<file path="config.mk">
export PLATFORM = asap7
export DESIGN_NAME = decryption_dispatcher
export DESIGN_NICKNAME = d
export VERILOG_FILES = /design/src/rtl/decryption_dispatcher.sv
export SDC_FILE = /design/constraint.sdc
export NUM_CORES = 1
export LEC_CHECK = 0
export BUFFER_PORTS_ARGS = -buffer_cell BUFx2_ASAP7_75t_R
export CELL_PAD_IN_SITES_DETAIL_PLACEMENT = 0
export CELL_PAD_IN_SITES_GLOBAL_PLACEMENT = 1
export CORE_ASPECT_RATIO = 0.7
export CORE_MARGIN = 2
export CORE_UTILIZATION = 37
export CORNER = TC
export CTS_CLUSTER_DIAMETER = 50
export DETAILED_ROUTE_END_ITERATION = 16
export PLACE_DENSITY = 0.82
export SLEW_MARGIN = 5
export SYNTH_ARGS = -nofsm -noshare
export SYNTH_HDL_FRONTEND = slang
export SYNTH_SLANG_ARGS = --single-unit
</file>
<file path="constraint.sdc">
# times in ps, capacitances in fF
create_clock -name clk -period 260 [get_ports clk]
set_input_delay 13 -clock clk [delete_from_list [all_inputs] [get_ports clk]]
set_output_delay 13 -clock clk [all_outputs]
set_load 0.5 [all_outputs]
</file>
<file path="src/rtl/decryption_dispatcher.sv">
// ----------------------------------------------------------------------------
// Module      : decryption_dispatcher
// Description : Routes each encrypted message to one of three decryption
//               engines, runs the token/busy handshake and muxes the result.
// Revision    : 1.0 - initial release
// ----------------------------------------------------------------------------
`default_nettype none

module decryption_dispatcher #(
  parameter int                 D_WIDTH                = 8,
  parameter int                 MAX_NOF_CHARS          = 50,
  parameter logic [D_WIDTH-1:0] START_DECRYPTION_TOKEN = 8'hFA,
  parameter int                 START_TIMEOUT          = 16,
  parameter int                 CNT_WIDTH              = 8
) (
  input  logic                 clk,
  input  logic                 rst_n,
  input  logic [D_WIDTH-1:0]   data_i,
  input  logic                 valid_i,
  input  logic [1:0]           sel_i,
  output logic                 busy_o,
  output logic [D_WIDTH-1:0]   eng_data_o,
  output logic [2:0]           eng_valid_o,
  input  logic [2:0]           eng_busy_i,
  input  logic [3*D_WIDTH-1:0] eng_data_i,
  input  logic [2:0]           eng_valid_i,
  output logic [D_WIDTH-1:0]   data_o,
  output logic                 valid_o,
  output logic                 done_o,
  output logic                 err_o
);

  localparam logic [CNT_WIDTH-1:0] c_max_chars    = CNT_WIDTH'(MAX_NOF_CHARS);
  localparam logic [CNT_WIDTH-1:0] c_timeout_last = CNT_WIDTH'(START_TIMEOUT - 1);

  typedef enum logic [1:0] {
    IDLE       = 2'd0,
    FORWARD    = 2'd1,
    WAIT_START = 2'd2,
    DRAIN      = 2'd3
  } state_t;

  state_t               r_state;
  logic [1:0]           r_sel_q;
  logic [CNT_WIDTH-1:0] r_cnt;
  logic [CNT_WIDTH-1:0] r_tcnt;
  logic [D_WIDTH-1:0]   r_eng_data;
  logic [2:0]           r_eng_valid;
  logic [D_WIDTH-1:0]   r_data_o;
  logic                 r_valid_o;
  logic                 r_done;
  logic                 r_err;

  logic                 w_is_token;
  logic                 w_eng_busy;
  logic                 w_eng_valid;
  logic [D_WIDTH-1:0]   w_eng_data;

  function automatic logic [2:0] f_onehot(input logic [1:0] s);
    case (s)
      2'd0:    f_onehot = 3'b001;
      2'd1:    f_onehot = 3'b010;
      2'd2:    f_onehot = 3'b100;
      default: f_onehot = 3'b000;
    endcase
  endfunction

  assign w_is_token = (data_i == START_DECRYPTION_TOKEN);

  // Engine-side mux keyed by the select latched at message start
  always_comb begin
    w_eng_busy  = 1'b0;
    w_eng_valid = 1'b0;
    w_eng_data  = '0;
    case (r_sel_q)
      2'd0: begin
        w_eng_busy  = eng_busy_i[0];
        w_eng_valid = eng_valid_i[0];
        w_eng_data  = eng_data_i[0*D_WIDTH +: D_WIDTH];
      end
      2'd1: begin
        w_eng_busy  = eng_busy_i[1];
        w_eng_valid = eng_valid_i[1];
        w_eng_data  = eng_data_i[1*D_WIDTH +: D_WIDTH];
      end
      2'd2: begin
        w_eng_busy  = eng_busy_i[2];
        w_eng_valid = eng_valid_i[2];
        w_eng_data  = eng_data_i[2*D_WIDTH +: D_WIDTH];
      end
      default: begin
        w_eng_busy  = 1'b0;
        w_eng_valid = 1'b0;
        w_eng_data  = '0;
      end
    endcase
  end

  always_ff @(posedge clk) begin
    if (!rst_n) begin
      r_state     <= IDLE;
      r_sel_q     <= 2'd0;
      r_cnt       <= '0;
      r_tcnt      <= '0;
      r_eng_data  <= '0;
      r_eng_valid <= 3'b000;
      r_data_o    <= '0;
      r_valid_o   <= 1'b0;
      r_done      <= 1'b0;
      r_err       <= 1'b0;
    end else begin
      r_eng_valid <= 3'b000;
      r_done      <= 1'b0;
      r_err       <= 1'b0;
      r_valid_o   <= 1'b0;
      r_data_o    <= '0;

      if (r_state != IDLE) begin
        r_valid_o <= w_eng_valid;
        r_data_o  <= w_eng_valid ? w_eng_data : '0;
      end

      case (r_state)
        IDLE: begin
          // A lone token in IDLE is silently discarded
          if (valid_i && !w_is_token) begin
            if (sel_i == 2'd3) begin
              r_err <= 1'b1;
            end else begin
              r_sel_q     <= sel_i;
              r_cnt       <= CNT_WIDTH'(1);
              r_eng_data  <= data_i;
              r_eng_valid <= f_onehot(sel_i);
              r_state     <= FORWARD;
            end
          end
        end

        FORWARD: begin
          if (valid_i) begin
            if (w_is_token) begin
              r_eng_data  <= data_i;
              r_eng_valid <= f_onehot(r_sel_q);
              r_tcnt      <= '0;
              r_state     <= WAIT_START;
            end else if (r_cnt == c_max_chars) begin
              r_err <= 1'b1;
            end else begin
              r_eng_data  <= data_i;
              r_eng_valid <= f_onehot(r_sel_q);
              r_cnt       <= r_cnt + CNT_WIDTH'(1);
            end
          end
        end

        WAIT_START: begin
          if (valid_i) begin
            r_err <= 1'b1;
          end
          // Busy rising on the timeout cycle still counts as a start
          if (w_eng_busy) begin
            r_state <= DRAIN;
          end else if (r_tcnt == c_timeout_last) begin
            r_err   <= 1'b1;
            r_state <= IDLE;
          end else begin
            r_tcnt <= r_tcnt + CNT_WIDTH'(1);
          end
        end

        DRAIN: begin
          if (valid_i) begin
            r_err <= 1'b1;
          end
          if (!w_eng_busy) begin
            r_done  <= 1'b1;
            r_state <= IDLE;
          end
        end

        default: r_state <= IDLE;
      endcase
    end
  end

  assign busy_o      = (r_state == WAIT_START) || (r_state == DRAIN);
  assign eng_data_o  = r_eng_data;
  assign eng_valid_o = r_eng_valid;
  assign data_o      = r_data_o;
  assign valid_o     = r_valid_o;
  assign done_o      = r_done;
  assign err_o       = r_err;

endmodule

`default_nettype wire

</file>
=== After elaboration in Yosys (flattened, before gate mapping) ===
Cells that the tools add are included.

* Bits in registers: 42
* Input port bits: 43
* Output and inout bits: 23
* Logic and storage cells: 98

* Add/sub/neg operators: 2
* Eq/ne operators: 22
* Muxes and demuxes: 46
* Bitwise logic cells: 1
* Reductions and logical operators: 17

{| class="wikitable"
|+ Operators by type and width
! cell !! number
|-
| two-way mux 8 bit || 14
|-
| one-hot mux 8 bit (2 select lines) || 3
|-
| one-hot mux 8 bit (3 select lines) || 1
|-
| != test 2 bit (second input constant) || 9
|-
| one-hot mux 3 bit (3 select lines) || 2
|-
| adder 8 x 1 -> 8 bit (second input constant) || 2
|-
| two-way mux 3 bit || 5
|-
| two-way mux 2 bit || 7
|-
| AND reduction 6 bit || 2
|-
| == test 2 bit (second input constant) || 5
|-
| AND reduction 5 bit || 2
|-
| two-way mux 1 bit || 9
|-
| == test 8 x 4 -> 1 bit (second input constant) || 1
|-
| == test 8 x 6 -> 1 bit (second input constant) || 1
|-
| == test 8 bit (second input constant) || 1
|-
| one-hot mux 2 bit (4 select lines) || 1
|-
| == test 2 x 1 -> 1 bit (second input constant) || 3
|-
| logical NOT 2 bit || 3
|-
| != test 3 bit (second input constant) || 2
|-
| one-hot mux 1 bit (3 select lines) || 2
|-
| one-hot mux 3 bit (2 select lines) || 1
|-
| AND reduction 3 bit || 2
|-
| nonzero test 2 bit || 3
|-
| one-hot mux 1 bit (4 select lines) || 1
|-
| 5 further kinds || 6
|}

=== Logic depth before layout (Yosys ltp) ===
Gate-level depths: netlist of run 1.

* Depth in word-level cells: 6
* Gate-level depth with buffers: 9
* Mapped depth without buffers: 6

=== Worst setup path after synthesis of run 1 ===
No wires, ideal clock.

* Kind: register to register
* Start point: register r_state[0]
* End point: register r_cnt[5]
* Library setup time: 17.1 ps
* Arrival time: 271.2 ps
* Required time: 242.9 ps
* Path slack: -28.3 ps
* Cell stages (with the launch flop): 8
* Path buffers: 1
* Clock period less this slack: 288.3 ps
* Path through: DFFHQNx1 > BUFx2 > INVx1 > AND2x2 > OA21x2 > OR5x2 > XOR2x2 > AND2x2

* Cells in the longest elaborated chain, start to end: 3
* Elaborated cells on any way between the ends: 10
* Classes of those cells: eq/ne: 6; mux: 1; reduce/logical: 3

{| class="wikitable"
|+ Ends and longest elaborated chain
! what !! line !! text
|-
| from (decl) || 43 || <nowiki>state_t r_state;</nowiki>
|-
| from (signal assigned) || 101 || <nowiki>r_state <= IDLE;</nowiki>
|-
| from (signal assigned) || 134 || <nowiki>r_state <= FORWARD;</nowiki>
|-
| from (signal assigned) || 145 || <nowiki>r_state <= WAIT_START;</nowiki>
|-
| == test 2 x 1 -> 1 bit or logical NOT 2 bit (tied branches) || 123 || <nowiki>case (r_state)</nowiki>
|-
| != test 2 bit (no source line) or nonzero test 2 bit (tied branches) || - ||
|-
| AND reduction 6 bit (no source line) || - ||
|-
| to (signal assigned) || 151 || <nowiki>r_cnt <= r_cnt + CNT_WIDTH'(1);</nowiki>
|-
| to (decl) || 45 || <nowiki>logic [CNT_WIDTH-1:0] r_cnt;</nowiki>
|}

Parallel ways exist; a longest one is shown, timed or not.
A chain may end at the register's enable or synchronous reset.

=== Worst setup path after layout of run 1 ===
* Start point: register r_state[1]
* End point: register r_cnt[5]

The elaborated chain is that of the path after synthesis.

==> run_results.csv, run 1 <==
group,metric,value,unit
logic_synthesis,synthesis.nets,312,
min_path,whs_path_depth,4,
grt,grt_max_degree,36,
layout,fillers,449,
worst_setup_path,reg2reg_to,"r_cnt[5]$_SDFFE_PN0P_",
logic_synthesis,yosysSeqAreaShare,0.370,
layout,num_antenna_cells,0,
logic_synthesis,ys_warn_count,1,
layout,area.growth.synth_to_final,32.3,%
drt,route.detailed.drc,0,
sta,finalMaxSlewViolations,0,
worst_setup_path,critPathMaxFanout,5,
floorplanning,die_w,15.3,um
floorplanning,die_y,11.9,um
logic_synthesis,synth.distinct_cells,36,
clock_tree,cts_tree,"built",
min_path,holdPathEnd,"eng_valid_o[0]$_SDFF_PN0_",
worst_setup_path,worstReg2RegStart,"r_state[1]$_SDFFE_PN0P_",
drt,firstDrtPassIters,3,
clock_tree,cts.clk_slew.worst_paths,24,ps
worst_setup_path,end_kind,"flop",
layout,layout_commonest_cell,"BUFx2",
layout,layout_common_cells,"84 x BUFx2, 44 x INVx1, 40 x DFFHQNx1, 34 x BUFx3, 30 x AND2x2",
flow_run,maxCapViolCount,0,
worst_setup_path,crit_path_start_kind,"flop",
worst_setup_path,critPathKind,"reg2reg",
clock_tree,htree_num_levels,2,
drt,routed_via_density,6.44,
sta,worstMarginPinSlew,122,ps
sta,rsz0062_at_grt,"true",
placed_design,port-buffer-count,65,
sta,layout_worst_path_cycle_share,0.995,
layout,fin_nets,424,
worst_setup_path,reg2reg_slack,1,ps
clock_tree,root_buffer,"BUFx4",
sta,setup_tns,0,ps
worst_setup_path,reg2reg_depth,6,
floorplanning,start_util,0.390,
power_and_ir_drop,pwr_density_cell,9240,nW/um^2
sta,hold_viol,0,
drt,wl_per_cell,1.77,um
clock_tree,clkSinkCount,42,
sta,clock.fmax,3.87,GHz
grt,grt_pass1_wl,1230,um
min_path,min_path_type,"in2reg",
min_path,worstHoldStart,"sel_i[1]",
sta,setup_violations,0,
layout,drive_gt1_frac,0.524,
drt,vias,2821,
clock_tree,cts_buffers,5,
floorplanning,core_area,84.9,um^2
clock_tree,clk_latency,57,ps
drt,drt_iter0_drc,106,
drt,ant_nets,0,
worst_setup_path,crit_required,306,ps
logic_synthesis,syn_inst,269,
layout,fin_util,0.516,
logic_synthesis,netlist_area,33.1,um^2
clock_tree,ctsLongestPathBuffers,2,
drt,routed_wl,777,um
logic_synthesis,ys.flop_type,"DFFHQNx1",
floorplanning,rows,28,
outcome,status,"finished clean",
sta,finalClockSkew,2.97,ps
placed_design,globalplace.congestion,0.525,
sta,relSlewSlack,0.620,
grt,grt_overflow,0,
grt,grt_pass1_vias,2644,
power_and_ir_drop,ir_drop,4.24,mV
logic_synthesis,avgSynthCellArea,0.123,um^2
grt,track_usage,0.0524,
logic_synthesis,postSynth.asyncResetShare,0,
power_and_ir_drop,leakage,41.7,nW
worst_setup_path,worstPathArrival,305,ps
floorplanning,die_area,182,um^2
sta,min_period,259,ps
logic_synthesis,synth-seq-cells,42,
layout,seqCellArea,12.3,um^2
floorplanning,ios,66,
placed_design,place_hpwl,612,um
layout,multi_input_area,17.7,um^2
metal layers:
| metal | track usage | wire, um |
|---|---|---|
| M6 | 0 | 0 |
| M5 | 0.0323 | 80 |
| M4 | 0.0190 | 55 |
| M7 | 0 | 0 |
| M3 | 0.0910 | 336 |
| M2 | 0.116 | 305 |
timing repair:
action	CTS	global route
setup buffers	0	2
gates resized for setup	2	0
endpoints found under the hold margin	18	0
hold buffers	18	0
setup endpoints to repair	2	7
pin swaps	3	4
worst max-delay path: stages (launching register included):
cell and delay, ps:
DFFHQNx2 74, INVx5 10, AO211x2 23, AO21x2 31, OR5x2 55, XOR2x2 35
AND2x2 19
how the worst max path moves through the flow:
stage                     slack, ps                     to                     from
after floorplan                 -16  r_cnt[5]$_SDFFE_PN0P_    r_cnt[6]$_SDFFE_PN0P_
after global placement           -6  r_cnt[5]$_SDFFE_PN0P_  r_state[1]$_SDFFE_PN0P_
after detailed placement        -11  r_cnt[5]$_SDFFE_PN0P_  r_state[1]$_SDFFE_PN0P_
after CTS                       0.3  r_cnt[5]$_SDFFE_PN0P_    r_cnt[2]$_SDFFE_PN0P_
after global routing             -3  r_cnt[5]$_SDFFE_PN0P_    r_cnt[6]$_SDFFE_PN0P_
final                             1  r_cnt[5]$_SDFFE_PN0P_  r_state[1]$_SDFFE_PN0P_
Yosys cell counts (3+ instances only):
| master | count | area, um^2 |
|---|---|---|
| OA211x2 | 13 | 1.52 |
| BUFx2 | 10 | 0.729 |
| NOR2x1 | 4 | 0.350 |
| OR2x2 | 3 | 0.262 |
| INVx1 | 45 | 1.97 |
| NAND2x1 | 17 | 1.49 |
| OR3x1 | 7 | 0.612 |
| AO32x1 | 5 | 0.583 |
| DFFHQNx1 | 42 | 12.2 |
| AO22x1 | 10 | 1.31 |
| AND4x1 | 5 | 0.510 |
| AO21x1 | 18 | 1.57 |
| OA21x2 | 10 | 1.02 |
| AND3x1 | 15 | 1.31 |
| OR4x2 | 3 | 0.350 |
| AOI21x1 | 3 | 0.350 |
| AND5x1 | 4 | 0.467 |
| OAI21x1 | 3 | 0.350 |
| AND2x2 | 30 | 2.62 |
cells by family (layout without fill, tap and decap cells):
family,Yosys count,in the layout,share of synthesized area
and+or+nand+nor,96,96,0.281
DFF,42,42,0.370
xor gates and xnor gates,2,2,0.00969
buffers and inverters,59,172,0.0982
AOI/OAI and AO/OA,70,70,0.241
cell type report:
| class | count | area share |
|---|---|---|
| inverter | 46 | 0.0476 |
| clock buffer | 8 | 0.0206 |
| multi-input combinational | 168 | 0.405 |
| tap | 56 | 0.0373 |
| timing repair buffer | 118 | 0.209 |
| sequential | 42 | 0.280 |
state kept, by name (all words and copies together) (netlist names):
name,flops
data_o,8
eng_data_o,8
r_cnt,8
r_tcnt,8
eng_valid_o,3
r_sel_q,2
r_state,2
done_o,1
err_o,1
valid_o,1
per-stage QoR:
stage / hold slack [ps] / power (mW) / worst slack, ps / instance area [um^2] / cells
after CTS: 0.593 / 0.408 / 0.342 / 43.6 / 436
after global placement: 48.4 / 0.284 / -5.51 / 41.4 / 410
final: 1.27 / 0.405 / 1.30 / 43.8 / 438
after detailed placement: 49.6 / 0.285 / -11.1 / 41.4 / 410
after floorplan: 23.0 / 0.260 / -15.9 / 33.3 / 269
after global routing: 0.307 / 0.419 / -2.78 / 43.8 / 438
where the power goes:
part           leakage (nW)  internal, mW  switching [mW]
Sequential             9.41         0.198         0.00431
Combinational          31.2        0.0454          0.0332
Clock                  1.11        0.0617          0.0619
(Power assumes the default switching activity.)
==> run 2: changes to the inputs <==
==> constraint.sdc (replaced) <==
# times in ps, capacitances in fF
create_clock -name clk -period 260 [get_ports clk]
set_input_delay 52 -clock clk [delete_from_list [all_inputs] [get_ports clk]]
set_output_delay 52 -clock clk [all_outputs]
set_load 0.5 [all_outputs]
==> run_results.csv, run 2 (same netlist as run 1, synthesis figures left out) <==
group,metric,value,unit
outcome,status,"finished with violations",
outcome,violations,"setup timing",
layout,layout_commonest_cell,"BUFx2",
sta,min_period,261,ps
placed_design,place_hpwl,614,um
sta,finalMaxSlewViolations,0,
grt,grt_pass1_wl,1230,um
worst_setup_path,reg2reg_depth,6,
worst_setup_path,crit_required,309,ps
min_path,worstHoldStart,"data_i[4]",
floorplanning,ios,66,
clock_tree,clk_latency,58,ps
layout,num_antenna_cells,0,
drt,route.detailed.drc,0,
grt,track_usage,0.0532,
worst_setup_path,reg2reg_to,"r_cnt[5]$_SDFFE_PN0P_",
floorplanning,core_area,84.9,um^2
worst_setup_path,critPathKind,"reg2reg",
floorplanning,start_util,0.390,
layout,final_design_area_no_fill,43.7,um^2
sta,fin_ws,-1.31,ps
clock_tree,cts_buffers,5,
min_path,min_path_type,"in2reg",
worst_setup_path,worstPathArrival,310,ps
layout,drive_gt1_frac,0.511,
sta,clock.fmax,3.83,GHz
worst_setup_path,end_kind,"flop",
flow_run,maxCapViolCount,0,
layout,final_cells,428,
clock_tree,cts_tree,"built",
drt,m2Wirelength,328,um
layout,area.growth.synth_to_final,32.0,%
sta,layout_worst_path_cycle_share,1.01,
power_and_ir_drop,leakage,42.1,nW
drt,routed_wl,788,um
floorplanning,rows,28,
sta,finalClockSkew,3.21,ps
clock_tree,ctsLongestPathBuffers,2,
min_path,whs_path_depth,2,
grt,grt_overflow,0,
grt,grt_pass1_vias,2529,
worst_setup_path,critPathMaxFanout,5,
power_and_ir_drop,pwr_density_cell,10100,nW/um^2
placed_design,port-buffer-count,65,
clock_tree,cts.clk_slew.worst_paths,25,ps
placed_design,dp_cells,415,
worst_setup_path,crit_path_start_kind,"flop",
worst_setup_path,reg2reg_slack,-1,ps
drt,routed_via_density,6.34,
clock_tree,root_buffer,"BUFx4",
sta,hold_viol,0,
min_path,holdPathEnd,"eng_data_o[4]$_SDFFE_PN0P_",
sta,setup_violations,1,
power_and_ir_drop,ir_drop,4.35,mV
floorplanning,die_area,182,um^2
drt,firstDrtPassIters,3,
sta,relSlewSlack,0.705,
placed_design,globalplace.congestion,0.548,
drt,wl_m4,97,um
clock_tree,htree_num_levels,2,
layout,layout_common_cells,"65 x BUFx2, 43 x INVx1, 42 x DFFHQNx1, 40 x BUFx3, 30 x AND2x2",
sta,worstMarginPinSlew,94.3,ps
drt,drt_iter0_drc,82,
layout,fin_nets,414,
drt,vias,2714,
sta,rsz0062_at_grt,"true",
drt,ant_nets,0,
worst_setup_path,worstReg2RegStart,"r_cnt[3]$_SDFFE_PN0P_",
grt,grt_max_degree,31,
floorplanning,die_y,11.9,um
clock_tree,clkSinkCount,42,
placed_design,pre_cts_ws,-23.9,ps
drt,maxUsedRoutingLayer,"M5",
floorplanning,die_w,15.3,um
drt,wl_m3,303,um
drt,wl_per_cell,1.84,um
placed_design,post_dp_cell_area,41.7,um^2
run 2: cell types whose count changed in the layout (fill, tap and decap cells not counted), moves of 2 or more:
cell,previous run,this run
BUFx2,84,65
BUFx3,34,40
DFFHQNx1,40,42
DFFHQNx2,2,0
NAND2x1,15,17
NAND2x2,2,0
run 2: power by group:
group	internal [mW]	switching [mW]	total (mW)	leakage, nW
sequential	0.198	0.00416	0.202	9.30
combinational	0.0447	0.0326	0.0773	31.1
clock	0.0961	0.0664	0.162	1.76
total	0.339	0.103	0.442	42.1
run 2: critical path, stage by stage (launching register included):
cell and delay (ps):
DFFHQNx1 56, AND2x2 27, AND5x2 27, OA21x2 29, OR5x2 59, XOR2x2 36
AND2x2 19
run 2: area by class of cell:
cell class / count / area [um^2]
fill: 442 / 41.2
timing repair buffer: 107 / 8.53
clock buffer: 8 / 1.27
multi-input combinational: 169 / 17.9
tap: 56 / 1.63
inverter: 46 / 2.07
sequential: 42 / 12.2
run 2: worst max-delay path by stage:
stage | from | to | depth (start not counted)
2_1_floorplan | data_i[7] | eng_data_o[2]$_SDFFE_PN0P_ | 8
3_3_place_gp | data_i[7] | r_cnt[5]$_SDFFE_PN0P_ | 7
3_5_place_dp | data_i[7] | r_cnt[5]$_SDFFE_PN0P_ | 7
4_1_cts | r_state[1]$_SDFFE_PN0P_ | r_cnt[5]$_SDFFE_PN0P_ | 6
5_1_grt | r_cnt[3]$_SDFFE_PN0P_ | r_cnt[5]$_SDFFE_PN0P_ | 6
6_report | r_cnt[3]$_SDFFE_PN0P_ | r_cnt[5]$_SDFFE_PN0P_ | 6
run 2: stage by stage:
step | util | total power [mW] | hold WS, ps | TNS [ps]
floorplan | - | 0.259 | 60.8 | -148
global placement | 0.491 | 0.286 | 68.9 | -371
detailed placement | 0.491 | 0.287 | 69.4 | -441
CTS | 0.506 | 0.444 | 23.4 | -1.99
global route | 0.515 | 0.454 | 22.5 | -15.8
finish | 0.515 | 0.442 | 25.1 | -1.31
run 2: layer usage:
metal | up-vias | global-route usage
M3 | 176 | 0.0841
M4 | 39 | 0.0304
M7 | - | 0
M2 | 1366 | 0.120
M6 | 0 | 0
M5 | 0 | 0.0295
M1 | 1133 | -
run 2: what timing repair did:
| item | CTS | global route |
|---|---|---|
| hold buffers | 0 | 0 |
| setup buffers | 0 | 4 |
| pin swaps | 2 | 10 |
| endpoints found under the setup margin | 2 | 18 |
| cloned | 0 | 1 |
| gates resized for setup | 0 | 5 |
==> run 3: changes to the inputs <==
--- a/config.mk
+++ b/config.mk
@@ -8,2 +8,3 @@
 export BUFFER_PORTS_ARGS = -buffer_cell BUFx2_ASAP7_75t_R
+export CAP_MARGIN = 25
 export CELL_PAD_IN_SITES_DETAIL_PLACEMENT = 0
==> constraint.sdc (replaced) <==
# times in ps, capacitances in fF
create_clock -name clk -period 229 [get_ports clk]
set_input_delay 45.8 -clock clk [delete_from_list [all_inputs] [get_ports clk]]
set_output_delay 45.8 -clock clk [all_outputs]
set_load 5 [all_outputs]
==> run_results.csv, run 3 (same netlist as run 1, synthesis figures left out) <==
group,metric,value,unit
outcome,status,"finished with violations",
outcome,violations,"setup timing",
floorplanning,die_y,11.9,um
grt,grt_overflow,0,
drt,wl_m3,352,um
floorplanning,start_util,0.390,
layout,layout_commonest_cell,"BUFx2",
min_path,worstHoldStart,"data_i[5]",
clock_tree,clkSinkCount,42,
sta,relSlewSlack,0.711,
min_path,whs_path_depth,2,
clock_tree,cts.clk_slew.worst_paths,26,ps
sta,finalMaxSlewViolations,0,
power_and_ir_drop,leakage,45.4,nW
placed_design,post_dp_cell_area,42.2,um^2
power_and_ir_drop,pwr_density_cell,11100,nW/um^2
grt,grt_max_degree,30,
min_path,holdPathEnd,"eng_data_o[5]$_SDFFE_PN0P_",
layout,final_cells,438,
worst_setup_path,worstReg2RegStart,"r_state[1]$_SDFFE_PN0P_",
floorplanning,die_area,182,um^2
layout,layout_common_cells,"65 x BUFx2, 45 x BUFx3, 42 x DFFHQNx1, 41 x INVx1, 27 x AND2x2",
drt,firstDrtPassIters,4,
layout,final_design_area_no_fill,45.1,um^2
drt,ant_nets,0,
clock_tree,clk_latency,58,ps
sta,worstMarginPinSlew,92.5,ps
sta,layout_worst_path_cycle_share,1.15,
placed_design,dp_cells,421,
worst_setup_path,critPathMaxFanout,6,
drt,m2Wirelength,296,um
worst_setup_path,end_kind,"flop",
layout,seqCellArea,12.2,um^2
sta,min_period,263,ps
drt,maxUsedRoutingLayer,"M5",
placed_design,place_hpwl,607,um
sta,setup_tns,-707,ps
sta,fin_ws,-33.5,ps
clock_tree,cts_buffers,5,
sta,hold_viol,0,
grt,track_usage,0.0525,
floorplanning,core_area,84.9,um^2
sta,clock.fmax,3.81,GHz
drt,wl_per_cell,1.77,um
layout,fillers,446,
grt,grt_pass1_vias,2664,
worst_setup_path,critPathKind,"reg2reg",
sta,rsz0062_at_grt,"true",
worst_setup_path,reg2reg_depth,6,
drt,routed_via_density,6.39,
sta,setup_violations,36,
clock_tree,root_buffer,"BUFx4",
layout,area.growth.synth_to_final,36.2,%
layout,num_antenna_cells,0,
layout,drive_gt1_frac,0.537,
worst_setup_path,reg2reg_to,"r_cnt[5]$_SDFFE_PN0P_",
grt,grt_pass1_wl,1220,um
drt,wl_m4,56,um
clock_tree,htree_num_levels,2,
worst_setup_path,crit_required,276,ps
placed_design,port-buffer-count,65,
worst_setup_path,worstPathArrival,310,ps
min_path,min_path_type,"in2reg",
clock_tree,ctsLongestPathBuffers,2,
drt,vias,2798,
sta,finalClockSkew,3.88,ps
worst_setup_path,startpoint,"r_state[1]$_SDFFE_PN0P_",
floorplanning,ios,66,
clock_tree,cts_hold_buf,0,
clock_tree,cts_tree,"built",
worst_setup_path,crit_path_start_kind,"flop",
floorplanning,die_w,15.3,um
drt,route.detailed.drc,0,
layout,fin_nets,424,
flow_run,maxCapViolCount,0,
placed_design,pre_cts_ws,-49.5,ps
placed_design,globalplace.congestion,0.543,
drt,drt_iter0_drc,64,
layout,multi_input_area,18.2,um^2
drt,routed_wl,776,um
worst_setup_path,reg2reg_slack,-34,ps
floorplanning,rows,28,
power_and_ir_drop,ir_drop,7.14,mV
run 3: worst max-delay path: stages (launching register included):
cell and delay (ps):
DFFHQNx1 76, INVx5 11, AO211x2 23, AO21x2 32, OR5x2 55, XOR2x2 35
AND2x2 19
run 3: stage by stage:
stage | power (mW) | util | hold slack (ps)
CTS | 0.500 | 0.528 | 17.5
global route | 0.512 | 0.531 | 16.4
detailed placement | 0.335 | 0.497 | 69.1
finish | 0.499 | 0.531 | 18.7
global placement | 0.335 | 0.497 | 69.0
floorplan | 0.305 | - | 55.8
run 3: area by class of cell:
class	count	share of cell area
inverters	46	0.0479
flip-flops and latches	42	0.272
repair buffers	116	0.216
clock buffers	7	0.0226
well taps	56	0.0362
multi-input cells	170	0.404
clock inverters	1	0.00162
run 3: how the worst max path moves through the flow:
stage	to	slack [ps]
6_report	r_cnt[5]$_SDFFE_PN0P_	-34
2_1_floorplan	r_cnt[5]$_SDFFE_PN0P_	-47
3_3_place_gp	r_cnt[5]$_SDFFE_PN0P_	-46
3_5_place_dp	r_cnt[5]$_SDFFE_PN0P_	-50
5_1_grt	r_cnt[5]$_SDFFE_PN0P_	-38
4_1_cts	r_cnt[5]$_SDFFE_PN0P_	-34
run 3: where the power goes:
| part | switching (mW) | internal (mW) |
|---|---|---|
| Clock | 0.0759 | 0.0890 |
| Combinational | 0.0486 | 0.0557 |
| Sequential | 0.00467 | 0.225 |
| Total | 0.129 | 0.369 |
run 3: repair_timing:
item | in CTS | in global routing
gates resized for setup | 24 | 4
endpoints found under the setup margin | 37 | 40
setup buffers | 6 | 4
pin swaps | 20 | 6
gates cloned | 1 | 1
run 3: layer usage:
metal	vias to the layer above	GRT usage
M2	1435	0.109
M5	0	0.0304
M1	1156	-
M6	0	0
M3	141	0.0973
M7	-	0
M4	66	0.0212
